[config.mk]
export PLATFORM = ihp-sg13g2
export DESIGN_NAME = hazard_unit
export DESIGN_NICKNAME = d
export VERILOG_FILES = /design/src/rtl/mips_pkg.sv /design/src/rtl/sat_counter.sv /design/src/rtl/hazard_unit.sv
export SDC_FILE = /design/constraint.sdc
export NUM_CORES = 1
export LEC_CHECK = 0
export ABC_AREA = 1
export BUFFER_PORTS_ARGS = -buffer_cell sg13g2_buf_4
export CAP_MARGIN = 20
export CORE_MARGIN = 22
export CORE_UTILIZATION = 54
export CTS_CLUSTER_SIZE = 5
export DETAILED_ROUTE_END_ITERATION = 10
export GPL_TIMING_DRIVEN = 0
export PLACE_DENSITY = 0.82
export SLEW_MARGIN = 10
export SYNTH_ARGS = -nofsm -noshare
export SYNTH_HDL_FRONTEND = slang
export SYNTH_SLANG_ARGS = --single-unit
[constraint.sdc]
create_clock -name clk -period 2.1 [get_ports clk]
set_clock_uncertainty 0.1 [all_clocks]
set_input_delay 0.315 -clock clk [delete_from_list [all_inputs] [get_ports clk]]
set_output_delay 0.315 -clock clk [all_outputs]
set_load 0.05 [all_outputs]
[src/rtl/mips_pkg.sv]
// Shared MIPS core definitions: opcode constants and hazard sequencer states.
package mips_pkg;

    localparam logic [5:0] OP_RTYPE = 6'b000000;
    localparam logic [5:0] OP_LW    = 6'b100011;
    localparam logic [5:0] OP_SW    = 6'b101011;
    localparam logic [5:0] OP_BEQ   = 6'b000100;

    typedef enum logic [1:0] {
        RUN   = 2'd0,
        STALL = 2'd1,
        FLUSH = 2'd2
    } hz_state_t;

    // Opcodes whose rt field is a source operand (LW writes rt instead).
    function automatic logic reads_rt(input logic [5:0] op);
        return (op == OP_RTYPE) || (op == OP_SW) || (op == OP_BEQ);
    endfunction

endpackage

[src/rtl/sat_counter.sv]
// Saturating event counter with synchronous clear that wins over increment.
module sat_counter #(
    parameter int W = 16
) (
    input  logic         clk,
    input  logic         rst_n,
    input  logic         inc,
    input  logic         clr,
    output logic [W-1:0] count
);

    logic [W-1:0] r_count;

    // Count events, stick at all-ones, clear on request.
    always_ff @(posedge clk or negedge rst_n) begin
        if (!rst_n)
            r_count <= '0;
        else if (clr)
            r_count <= '0;
        else if (inc && (r_count != {W{1'b1}}))
            r_count <= r_count + 1'b1;
    end

    assign count = r_count;

endmodule

[src/rtl/hazard_unit.sv]
// Load-use stall detector and taken-branch flush sequencer for the 5-stage core.
module hazard_unit
    import mips_pkg::*;
#(
    parameter int CNT_W = 16
) (
    input  logic             clk,
    input  logic             rst_n,
    input  logic [5:0]       id_opcode,
    input  logic [4:0]       id_rs,
    input  logic [4:0]       id_rt,
    input  logic             ex_mem_read,
    input  logic [4:0]       ex_rt,
    input  logic             mem_branch,
    input  logic             mem_zero,
    input  logic             cnt_clr,
    output logic             hazard_detected,
    output logic             pc_write,
    output logic             if_id_write,
    output logic             if_id_flush,
    output logic             id_ex_flush,
    output logic             ex_mem_flush,
    output logic             pc_src,
    output logic [CNT_W-1:0] stall_cnt,
    output logic [CNT_W-1:0] flush_cnt
);

    hz_state_t r_state;

    logic w_lu;
    logic w_tb;
    logic w_flush_act;
    logic w_stall_act;

    // Raw conditions; LW in ID writes rt, so only rs is compared for it.
    assign w_lu = ex_mem_read && (ex_rt != 5'd0) &&
                  ((ex_rt == id_rs) || ((ex_rt == id_rt) && reads_rt(id_opcode)));
    assign w_tb = mem_branch && mem_zero;

    // A branch in FLUSH is ignored; flush beats a simultaneous load-use.
    assign w_flush_act = w_tb && (r_state != FLUSH);
    assign w_stall_act = w_lu && (r_state == RUN) && !w_tb;

    // Sequencer: one bubble per load-use, one recovery cycle per redirect.
    always_ff @(posedge clk or negedge rst_n) begin
        if (!rst_n) begin
            r_state <= RUN;
        end else begin
            case (r_state)
                RUN: begin
                    if (w_tb)
                        r_state <= FLUSH;
                    else if (w_lu)
                        r_state <= STALL;
                end
                STALL:   r_state <= w_tb ? FLUSH : RUN;
                FLUSH:   r_state <= RUN;
                default: r_state <= RUN;
            endcase
        end
    end

    // Outputs are combinational and forced quiet while reset is held.
    always_comb begin
        hazard_detected = 1'b0;
        pc_write        = 1'b0;
        if_id_write     = 1'b0;
        if_id_flush     = 1'b0;
        id_ex_flush     = 1'b0;
        ex_mem_flush    = 1'b0;
        pc_src          = 1'b0;
        if (rst_n) begin
            if (w_flush_act) begin
                pc_src       = 1'b1;
                if_id_flush  = 1'b1;
                id_ex_flush  = 1'b1;
                ex_mem_flush = 1'b1;
                pc_write     = 1'b1;
                if_id_write  = 1'b1;
            end else if (w_stall_act) begin
                hazard_detected = 1'b1;
            end else begin
                pc_write    = 1'b1;
                if_id_write = 1'b1;
            end
        end
    end

    sat_counter #(.W(CNT_W)) u_stall_cnt (
        .clk   (clk),
        .rst_n (rst_n),
        .inc   (hazard_detected),
        .clr   (cnt_clr),
        .count (stall_cnt)
    );

    sat_counter #(.W(CNT_W)) u_flush_cnt (
        .clk   (clk),
        .rst_n (rst_n),
        .inc   (pc_src),
        .clr   (cnt_clr),
        .count (flush_cnt)
    );

endmodule

==> summary.md, run 1 <==
| Metric | Value |
|---|---|
| Post-CTS clock slew at the launch and capture registers of the worst setup and hold paths | `40 ps` |
| Vertical extent of the die | `129 um` |
| FILL cells | `345` |
| Post-route cell area | `0.00525 mm^2` |
| Starting Density | `0.551` |
| Pins over their slew limit | `0` |
| Number of I/O pins | `66` |
| Total nets after synthesis | `321` |
| Largest area contributor in the synthesized netlist | `sg13g2_dfrbpq_1` |
| Antenna violations before repair | `0` |
| Period Utilization, post-route | `0.931` |
| Port Buf Inserts | `65` |
| Antenna fix cells | `0` |
| Register share of total power | `0.663` |
| Power density over cell area | `254 mW/mm^2` |
| Count of max-cap constraint violations | `0` |
| Highest clock rate | `512 MHz` |
| Number of DRC violations after detailed-routing iteration 0 | `118` |
| Post-detailed-route DRC marker count | `0` |
| Hold slack | `159 ps` |
| Nets@finish | `430` |
| Horiz. Die Dim | `129 um` |
| Clock H-tree levels | `3` |
| Share of power burned in the clock network | `0.248` |
| Yosys Warn Count | `1` |
| P&R area growth vs syn | `35.5%` |
| Total Routed Length | `9290 um` |
| Metal3 routed wirelength | `3520 um` |
| Largest stage delay on the critical path | `190 ps` |
| Avg Synthesized Cell Area | `13.2 um^2` |
| Final hold viol count | `0` |
| Number of iterations in the first detailed-routing pass | `4` |
| Hold-fix buffers at CTS | `0` |
| Result of the run | `finished, final reports clean` |
| Required time at the endpoint of the critical path | `1680 ps` |
| FF+latch count, synth | `34` |
| Pre-CTS setup slack | `-322 ps` |
| Post-route minimum period | `1950 ps` |
| Vias in the first global route | `2218` |
| Max Fanout on Critical Path | `8` |
| Area of the core | `0.00703 mm^2` |
| Global-route wire length before repair | `14600 um` |
| WP buf/inv | `8` |
| Crit Path Category | `in2out` |
| Arrival time at the worst endpoint | `1540 ps` |
| Fraction of layout cells with a size suffix above 1 | `0.251` |
| Cell area after synthesis | `0.00387 mm^2` |
| Worst-case clock buffer depth | `2` |
| Number of different library cells in the post-synthesis netlist | `20` |
| Number of setup violations in the final report | `0` |
| Area of the die | `0.0166 mm^2` |
| DR WL/cell | `22.8 um` |
| CTS tree | `built` |
| Cell breakdown of the critical path | `buf_4 -> buf_1 -> buf_2 -> buf_2 -> inv_1 -> nor3_1 -> buf_2 -> buf_1 -> buf_4` |
| Mean number of vias per cell | `5.65` |
| Global route total overflow | `0` |
| Latest clock arrival within the worst-skew pair | `230 ps` |
| Total routing usage reported by global routing | `0.0816` |
| Final Worst Setup Slack | `145 ps` |
| Synthesized instance count | `294` |
| Count of antenna-violating nets left after detailed routing | `0` |
| Slew @ Worst Pin | `298 ps` |
| Part of the Yosys area used for sequential elements | `0.430` |
| Max-fanout violation count | `0` |
| Static Leakage | `143 nW` |
| Sw power | `0.234 mW` |
| Yosys top cell area share | `0.430` |
| CP Launch Type | `input port` |
| Clock root buffer | `sg13g2_buf_4` |
| Worst IR drop on VDD | `1470 uV` |
| Final HPWL DP | `7320 um` |
| Final weighted congestion in routability-driven placement | `0.487` |
| Internal power component | `1.10 mW` |
| Max transition margin | `0.881` |
| Total via count after detailed routing | `2299` |
| Nature of the critical path endpoint | `output port` |
| Inserted Clock Buffers | `9` |
| Wire length on Metal2 | `5360 um` |
| Row cnt | `22` |
| Largest net degree at the start of global routing | `9` |
| Number of tap cells added at floorplan | `0` |
| Cell repeated most along the worst path | `sg13g2_buf_2` |
| Area post-placement | `0.00494 mm^2` |
| Reg2Reg Setup Slack | `150 ps` |
| Path category of the worst min-delay check | `reg2reg` |
| Largest cells by area after synthesis | `sg13g2_dfrbpq_1 43%, sg13g2_nand2_1 12%, sg13g2_nand3_1 8.9%, sg13g2_nor3_1 5.4%, sg13g2_nor2_1 5.1%` |
| Logic gate share of total power | `0.089` |
| Cell with the largest stage delay on the worst path | `sg13g2_nor3_1` |
| Share of total power consumed by net switching | `0.176` |
| Routed length on Metal4 | `402 um` |
| TritonCTS sink count | `34` |
| Family with the most delay on the worst path | `buffers and inverters` |
## cells in the final DEF (no fill, tap or decap), types with 10 or more instances in the layout
cell type        Yosys  final
sg13g2_buf_4         0     75
sg13g2_nand4_1      12     12
sg13g2_buf_1         9     34
sg13g2_dfrbpq_1     34     31
sg13g2_inv_1        34     40
sg13g2_a21oi_1      11     11
sg13g2_buf_2         3     10
sg13g2_nand2_1      66     65
sg13g2_nand3_1      38     38
sg13g2_nor2_1       27     27
sg13g2_nor3_1       23     23
## worst register-to-register path, delay by kind of cell (launching register included)
family,cells,stage delay (ps)
buffers and inverters,2,230
AND/OR/NAND/NOR,11,1260
flip-flops,1,230
## metrics by stage
step / power, mW / utilization / instances / TNS (ps)
detailed placement: 1.01 / 0.703 / 376 / -5150
global route: 1.37 / 0.747 / 407 / -5.34
global placement: 0.999 / 0.686 / 359 / -240
floorplan: 0.942 / - / 294 / 0
finish: 1.33 / 0.747 / 407 / 0
CTS: 1.34 / 0.736 / 398 / 0
## cell type report
class	instances	area, um^2	area share
plain buffers	13	116	0.0221
clock buffers	9	131	0.0249
clock inverters	6	32.7	0.00622
inverters	35	192	0.0366
multi-input cells	212	1900	0.363
flip-flops and latches	34	1670	0.318
repair buffers	98	1200	0.229
## flip-flops by register name (all words and copies together), names as in the netlist
name and cells:
r_state 2, u_flush_cnt.count 16, u_stall_cnt.count 16
## cells in the mapped netlist
master / count
sg13g2_nand2_1: 66
sg13g2_nand3_1: 38
sg13g2_dfrbpq_1: 34
sg13g2_inv_1: 34
sg13g2_nor2_1: 27
sg13g2_nor3_1: 23
sg13g2_nand4_1: 12
sg13g2_a21oi_1: 11
sg13g2_buf_1: 9
sg13g2_o21ai_1: 7
sg13g2_xnor2_1: 7
sg13g2_nor3_2: 6
sg13g2_nand2_2: 5
sg13g2_xor2_1: 5
sg13g2_buf_2: 3
sg13g2_nor4_1: 3
sg13g2_buf_8: 1
sg13g2_inv_2: 1
sg13g2_nand2b_1: 1
sg13g2_nor2b_1: 1
## power by group through the flow
stage                     clock, mW  combinational [mW]  sequential (mW)
after CTS                     0.338               0.117            0.881
after floorplan                   0              0.0455            0.896
after global routing          0.363               0.129            0.882
after global placement            0               0.108            0.892
after detailed placement          0               0.116            0.892
final                         0.331               0.119            0.882
## per-layer routing
metal	up-vias	GRT usage	part of all wire
Metal1	1214	-	-
Metal2	1010	0.237	0.58
Metal3	75	0.105	0.38
Metal4	0	0.00205	0.043
Metal5	-	0	0
## cell families after synthesis
family / after synthesis / share of synthesized area
AOI/OAI and AO/OA: 18 / 0.0422
xor gates and xnor gates: 12 / 0.0450
buffers and inverters: 48 / 0.0796
DFF: 34 / 0.430
and+or+nand+nor: 182 / 0.403
## final timing paths
kind	start	end	cells past startpoint
worst max-delay path	rst_n	if_id_flush	9
worst min-delay path	r_state[1]$_DFFE_PN0P_	r_state[1]$_DFFE_PN0P_	1
worst max register to register	u_flush_cnt.count[0]$_DFFE_PN0P_	u_flush_cnt.count[6]$_DFFE_PN0P_	13
worst min register to register	r_state[1]$_DFFE_PN0P_	r_state[1]$_DFFE_PN0P_	1
max in group asynchronous	rst_n	u_stall_cnt.count[11]$_DFFE_PN0P_	4
min in group asynchronous	rst_n	u_flush_cnt.count[9]$_DFFE_PN0P_	2
## what timing repair did
item | 4_1_cts | 5_1_grt
endpoints found under the setup margin | 28 | 25
cloned | 0 | 0
setup buffers | 7 | 9
hold endpoints to repair | 0 | 0
gates resized for setup | 3 | 8
pin swaps | 7 | 6
(Power assumes the default switching activity.)
==> run 2: changes to the inputs <==
- CORE_ASPECT_RATIO: unset -> 0.9
==> summary.md, run 2 (synthesis gave the netlist of run 1 again) <==
| Metric | Value |
|---|---|
| Register share of total power | `0.660 (-0.003)` |
| Starting Density | `0.550 (-0.00185)` |
| Commonest non-fill, non-tap cells in the layout | `74 x sg13g2_buf_4, 65 x sg13g2_nand2_1, 46 x sg13g2_buf_1` |
| FILL cells | `321 (-7.0%)` |
| Arrival time at the worst endpoint | `2020 ps (+480 ps)` |
| Nets@finish | `438 (+1.9%)` |
| Post-CTS clock slew at the launch and capture registers of the worst setup and hold paths | `40 ps (about the same)` |
| Area post-placement | `0.00493 mm^2 (-0.15%)` |
| Static Leakage | `146 nW (+2.0%)` |
| Most common cell after layout, fill and taps aside | `sg13g2_buf_4` |
| Area of the core | `0.00705 mm^2 (+0.34%)` |
| Inserted Clock Buffers | `9 (unchanged)` |
| Final hold viol count | `0 (unchanged)` |
| Max Fanout on Critical Path | `4 (-4)` |
| Launching instance or port of the critical path | `u_flush_cnt.count[0]$_DFFE_PN0P_` |
| Post-route minimum period | `2020 ps (+65.2 ps)` |
| TritonCTS sink count | `34 (unchanged)` |
| Post-detailed-route DRC marker count | `0 (unchanged)` |
| Total routing usage reported by global routing | `0.0791 (-0.00251)` |
| Reg-to-Reg End | `u_flush_cnt.count[14]$_DFFE_PN0P_` |
| Slew @ Worst Pin | `320 ps (+21.8 ps)` |
| Nature of the critical path endpoint | `flop` |
| Inst Count DP | `375 (-0.27%)` |
| Antenna violations before repair | `0 (unchanged)` |
| CP Launch Type | `flop` |
| Number of iterations in the first detailed-routing pass | `4 (unchanged)` |
| GR Metal2 Demand/Resource | `0.218 (-0.0186)` |
| Total Routed Length | `9550 um (+2.9%)` |
| Pre-CTS setup slack | `-263 ps (+58.5 ps)` |
| Routed length on Metal4 | `622 um (+55%)` |
| Global route total overflow | `0 (unchanged)` |
| Total via count after detailed routing | `2393 (+4.1%)` |
| Count of antenna-violating nets left after detailed routing | `0 (unchanged)` |
| Required time at the endpoint of the critical path | `2100 ps (+420 ps)` |
| Count of max-cap constraint violations | `0 (unchanged)` |
| Result of the run | `finished, final reports clean` |
| Logic gate share of total power | `0.090 (about the same)` |
| Metal3 routed wirelength | `3840 um (+9.1%)` |
| Number of setup violations in the final report | `0 (unchanged)` |
| Worst IR drop on VDD | `7400 uV (+400%)` |
| Pins over their slew limit | `0 (unchanged)` |
| Layout Cells excl Fill | `415 (+2.0%)` |
| Highest clock rate | `495 MHz (-3.2%)` |
| Share of total power consumed by net switching | `0.179 (+0.00333)` |
| Number of tap cells added at floorplan | `0 (unchanged)` |
| Sw power | `0.240 mW (+2.2%)` |
| Final HPWL DP | `7350 um (+0.35%)` |
| Post-route cell area | `0.00531 mm^2 (+1.1%)` |
| CTS tree | `built` |
| End point of the critical path | `u_flush_cnt.count[14]$_DFFE_PN0P_` |
| Clock H-tree levels | `3 (unchanged)` |
| Number of DRC violations after detailed-routing iteration 0 | `149 (+26%)` |
| Worst-case clock buffer depth | `2 (unchanged)` |
| Period Utilization, post-route | `0.962 (+0.0311)` |
| Clock root buffer | `sg13g2_buf_4` |
| P&R area growth vs syn | `37.0%` |
| Horiz. Die Dim | `133 um (+3.6%)` |
| Beginning of the worst register-to-register path | `u_flush_cnt.count[0]$_DFFE_PN0P_` |
| Fraction of layout cells with a size suffix above 1 | `0.239 (-0.0121)` |
| DR WL/cell | `23.0 um (+0.91%)` |
| Row cnt | `21 (-4.5%)` |
| Area of the die | `0.0166 mm^2 (about the same)` |
| Setup TNS | `0 ps (unchanged)` |
| Mean number of vias per cell | `5.77 (+2.1%)` |
| Internal power component | `1.10 mW (about the same)` |
| Port Buf Inserts | `65 (unchanged)` |
| Global-route wire length before repair | `14800 um (+1.1%)` |
| Hold-fix buffers at CTS | `0 (unchanged)` |
| Final weighted congestion in routability-driven placement | `0.495 (+1.8%)` |
| Share of power burned in the clock network | `0.250 (+0.002)` |
| Antenna fix cells | `0 (unchanged)` |
| Vertical extent of the die | `124 um (-3.4%)` |
| Latest clock arrival within the worst-skew pair | `220 ps (about the same)` |
| Vias in the first global route | `2287 (+3.1%)` |
| Max transition margin | `0.872 (-0.00870)` |
| Reg2Reg Setup Slack | `80 ps (-70 ps)` |
| Metal4 layer usage reported by global route | `0 (-0.00205)` |
| Final Worst Setup Slack | `80.2 ps (-65.2 ps)` |
| Global route hottest layer | `Metal2` |
| Path category of the worst min-delay check | `reg2reg` |
| Number of I/O pins | `66 (unchanged)` |
| Max-fanout violation count | `0 (unchanged)` |
| Power density over cell area | `252 mW/mm^2 (-0.79%)` |
| Metal3 routing resource usage after global routing | `0.111 (+0.00559)` |
| Worst r2r path cells | `16 (+3)` |
| Largest net degree at the start of global routing | `9 (unchanged)` |
| Wire length on Metal2 | `5090 um (-5.0%)` |
| Crit Path Category | `reg2reg` |
## run 2: worst min-delay path by stage
stage | from | endpoint | slack, ps | cells past startpoint
floorplan | r_state[1]$_DFFE_PN0P_ | r_state[1]$_DFFE_PN0P_ | 130 | 1
global placement | r_state[1]$_DFFE_PN0P_ | r_state[1]$_DFFE_PN0P_ | 140 | 1
detailed placement | r_state[1]$_DFFE_PN0P_ | r_state[1]$_DFFE_PN0P_ | 150 | 1
CTS | r_state[1]$_DFFE_PN0P_ | r_state[1]$_DFFE_PN0P_ | 160 | 1
global route | rst_n | u_flush_cnt.count[14]$_DFFE_PN0P_ | 170 | 1
finish | r_state[1]$_DFFE_PN0P_ | r_state[1]$_DFFE_PN0P_ | 150 | 1
## run 2: final cells by class
| type | instances | area [um^2] | share of cell area |
|---|---|---|---|
| Clock buffer | 9 | 131 | 0.0246 |
| Sequential cell | 34 | 1670 | 0.315 |
| Inverter | 35 | 192 | 0.0362 |
| Buffer | 13 | 116 | 0.0219 |
| Multi-Input combinational cell | 212 | 1920 | 0.361 |
| Clock inverter | 6 | 32.7 | 0.00615 |
| Timing Repair Buffer | 106 | 1250 | 0.235 |
## run 2: power by group through the flow
stage	Clock, mW	Combinational, mW	Sequential (mW)
after floorplan	0	0.0455	0.896
after global placement	0	0.108	0.892
after global routing	0.359	0.130	0.881
after CTS	0.335	0.118	0.881
final	0.334	0.120	0.882
after detailed placement	0	0.117	0.892
## run 2: repair_timing
item / CTS / global route
setup endpoints to repair: 22 / 26
setup buffers: 13 / 13
pin swaps: 7 / 10
gates resized for setup: 1 / 7
## run 2: per-layer routing
| metal | up-vias | part of all wire |
|---|---|---|
| Metal4 | 0 | 0.065 |
| Metal1 | 1232 | - |
| Metal5 | - | 0 |
| Metal3 | 95 | 0.40 |
| Metal2 | 1066 | 0.53 |
## run 2: metrics by stage
step | hold WS (ps) | util | power (mW)
finish | 154 | 0.753 | 1.34
global route | 172 | 0.753 | 1.37
CTS | 158 | 0.737 | 1.33
detailed placement | 145 | 0.700 | 1.01
global placement | 144 | 0.683 | 0.999
floorplan | 132 | - | 0.942
## run 2: critical path, cell delays in order (launching register included)
cell	delay, ps
sg13g2_dfrbpq_2	210
sg13g2_nand2_2	80
sg13g2_nor3_2	130
sg13g2_nand4_1	120
sg13g2_buf_2	120
sg13g2_nor3_2	130
sg13g2_nand4_1	160
sg13g2_buf_1	110
sg13g2_buf_1	70
sg13g2_buf_1	70
sg13g2_buf_1	60
sg13g2_buf_1	60
sg13g2_buf_1	110
sg13g2_nor4_2	170
sg13g2_nand3_1	110
sg13g2_nand2_1	50
sg13g2_a21oi_1	30
==> run 3: changes to the inputs <==
- CORE_UTILIZATION: 54 -> 38
- PLACE_DENSITY: 0.82 -> unset
==> summary.md, run 3 (synthesis gave the netlist of run 1 again) <==
| Metric | Value |
|---|---|
| Clock H-tree levels | `3 (unchanged)` |
| Nature of the critical path endpoint | `flop` |
| Horiz. Die Dim | `150 um (+13%)` |
| Metal3 routed wirelength | `3880 um (+1.1%)` |
| Largest net degree at the start of global routing | `9 (unchanged)` |
| Area post-placement | `0.00493 mm^2 (unchanged)` |
| Cell with the largest stage delay on the worst path | `sg13g2_dfrbpq_2` |
| WP buf/inv | `3 (-4)` |
| Post-detailed-route DRC marker count | `0 (unchanged)` |
| Final hold viol count | `0 (unchanged)` |
| Antenna violations before repair | `0 (unchanged)` |
| Post-route minimum period | `1950 ps (-66.5 ps)` |
| DR WL/cell | `23.3 um (+1.4%)` |
| Highest clock rate | `512 MHz (+3.4%)` |
| Uppermost routed layer | `Metal4` |
| Cell breakdown of the critical path | `nand2_2 -> nor3_2 -> nand4_1 -> buf_2 -> nor3_2 -> nand4_1 -> nor3_2 -> nand3_1 -> nand2_2 -> nand2_2 -> buf_2 -> buf_2 -> nand2_1 -> nand2_1` |
| Latest clock arrival within the worst-skew pair | `230 ps (about the same)` |
| Pins over their slew limit | `0 (unchanged)` |
| P&R area growth vs syn | `35.5%` |
| Required time at the endpoint of the critical path | `2120 ps (+20 ps)` |
| Final Worst Setup Slack | `147 ps (+66.5 ps)` |
| Max-fanout violation count | `0 (unchanged)` |
| Max Fanout on Critical Path | `8 (+4)` |
| Count of antenna-violating nets left after detailed routing | `0 (unchanged)` |
| FILL cells | `622 (+94%)` |
| Global route total overflow | `0 (unchanged)` |
| Total via count after detailed routing | `2298 (-4.0%)` |
| Static Leakage | `322 nW (+120%)` |
| Vias in the first global route | `2277 (-0.44%)` |
| Final weighted congestion in routability-driven placement | `0.495 (unchanged)` |
| Number of tap cells added at floorplan | `0 (unchanged)` |
| Number of I/O pins | `66 (unchanged)` |
| Number of DRC violations after detailed-routing iteration 0 | `110 (-26%)` |
| Area of the die | `0.0210 mm^2 (+27%)` |
| Clock root buffer | `sg13g2_buf_4` |
| Wire length on Metal2 | `5410 um (+6.3%)` |
| Total Routed Length | `9500 um (-0.55%)` |
| Slew @ Worst Pin | `289 ps (-31.0 ps)` |
| Most common cell after layout, fill and taps aside | `sg13g2_buf_4` |
| Max transition margin | `0.885 (+0.0124)` |
| Launching instance or port of the critical path | `u_flush_cnt.count[0]$_DFFE_PN0P_` |
| Layout Cells excl Fill | `407 (-1.9%)` |
| Worst Min Path Start | `r_state[1]$_DFFE_PN0P_` |
| Global-route wire length before repair | `14700 um (-0.93%)` |
| Number of iterations in the first detailed-routing pass | `4 (unchanged)` |
| Number of setup violations in the final report | `0 (unchanged)` |
| Largest stage delay on the critical path | `220 ps (about the same)` |
| Port Buf Inserts | `65 (unchanged)` |
| CTS tree | `built` |
| Path category of the worst min-delay check | `reg2reg` |
| Count of max-cap constraint violations | `0 (unchanged)` |
| Area of the core | `0.0100 mm^2 (+42%)` |
| CP Launch Type | `flop` |
| Arrival time at the worst endpoint | `1970 ps (-50 ps)` |
| Power density over cell area | `254 mW/mm^2 (+1.0%)` |
| Family with the most delay on the worst path | `simple AND/OR/NAND/NOR gates` |
| Vertical extent of the die | `140 um (+12%)` |
| Starting Density | `0.386 (-0.163)` |
| Worst IR drop on VDD | `3770 uV (-49%)` |
| Inst Count DP | `375 (unchanged)` |
| Mean number of vias per cell | `5.65 (-2.1%)` |
| Storage element area | `0.00167 mm^2 (+0.33%)` |
| Commonest non-fill, non-tap cells in the layout | `75 x sg13g2_buf_4, 65 x sg13g2_nand2_1, 40 x sg13g2_inv_1` |
| Pre-CTS setup slack | `-249 ps (+13.9 ps)` |
| Inserted Clock Buffers | `9 (unchanged)` |
| Result of the run | `finished, final reports clean` |
| Fraction of layout cells with a size suffix above 1 | `0.248 (+0.00960)` |
| Antenna fix cells | `0 (unchanged)` |
| Total routing usage reported by global routing | `0.0633 (-0.0158)` |
| Post-route cell area | `0.00525 mm^2 (-1.1%)` |
| Post-CTS clock slew at the launch and capture registers of the worst setup and hold paths | `40 ps (about the same)` |
| Area of combinational cells with multiple inputs | `0.00190 mm^2 (-0.76%)` |
| Row cnt | `25 (+19%)` |
| TritonCTS sink count | `34 (unchanged)` |
| Worst-case clock buffer depth | `2 (unchanged)` |
| Final HPWL DP | `7410 um (+0.81%)` |
| Crit Path Category | `reg2reg` |
| Period Utilization, post-route | `0.930 (-0.0317)` |
| Beginning of the worst register-to-register path | `u_flush_cnt.count[0]$_DFFE_PN0P_` |
| Nets@finish | `430 (-1.8%)` |
| Routed length on Metal4 | `205 um (-67%)` |
run 3: layout make-up:
class                      instances  share of cell area
buffer                            13              0.0221
clock buffer                       9              0.0249
clock inverter                     6             0.00622
inverter                          35              0.0367
multi-input combinational        212               0.363
sequential                        34               0.319
timing repair buffer              98               0.228
run 3: final timing paths:
check                                               endpoint  slack (ps)  cells past startpoint
max                        u_flush_cnt.count[10]$_DFFE_PN0P_         150                     14
min                                   r_state[1]$_DFFE_PN0P_         160                      1
max reg2reg                u_flush_cnt.count[10]$_DFFE_PN0P_         150                     14
min reg2reg                           r_state[1]$_DFFE_PN0P_         160                      1
max in group asynchronous  u_flush_cnt.count[10]$_DFFE_PN0P_        1230                      3
min in group asynchronous   u_flush_cnt.count[8]$_DFFE_PN0P_         360                      2
run 3: timing repair:
action                     in CTS  in global routing
resized for setup               2                  9
setup endpoints to repair      23                 24
hold buffers                    0                  0
setup buffers                   8                  9
pin swaps                       8                  8
run 3: through the flow:
step	TNS, ps	hold WS [ps]	util	power, mW
floorplan	0	132	-	0.942
global placement	-1530	143	0.481	1.00
detailed placement	-4100	151	0.492	1.01
CTS	0	162	0.515	1.34
global route	-16.8	177	0.523	1.37
finish	0	157	0.523	1.33
run 3: layer usage:
| layer | GRT usage | vias to the layer above |
|---|---|---|
| Metal1 | - | 1218 |
| Metal2 | 0.167 | 1043 |
| Metal3 | 0.0935 | 37 |
| Metal4 | 0.000659 | 0 |
| Metal5 | 0 | - |
run 3: where the power goes:
part	switching (mW)	total, mW	internal (mW)
sequential	0.00293	0.882	0.879
clock	0.167	0.333	0.165
combinational	0.0672	0.119	0.0517
total	0.237	1.33	1.10
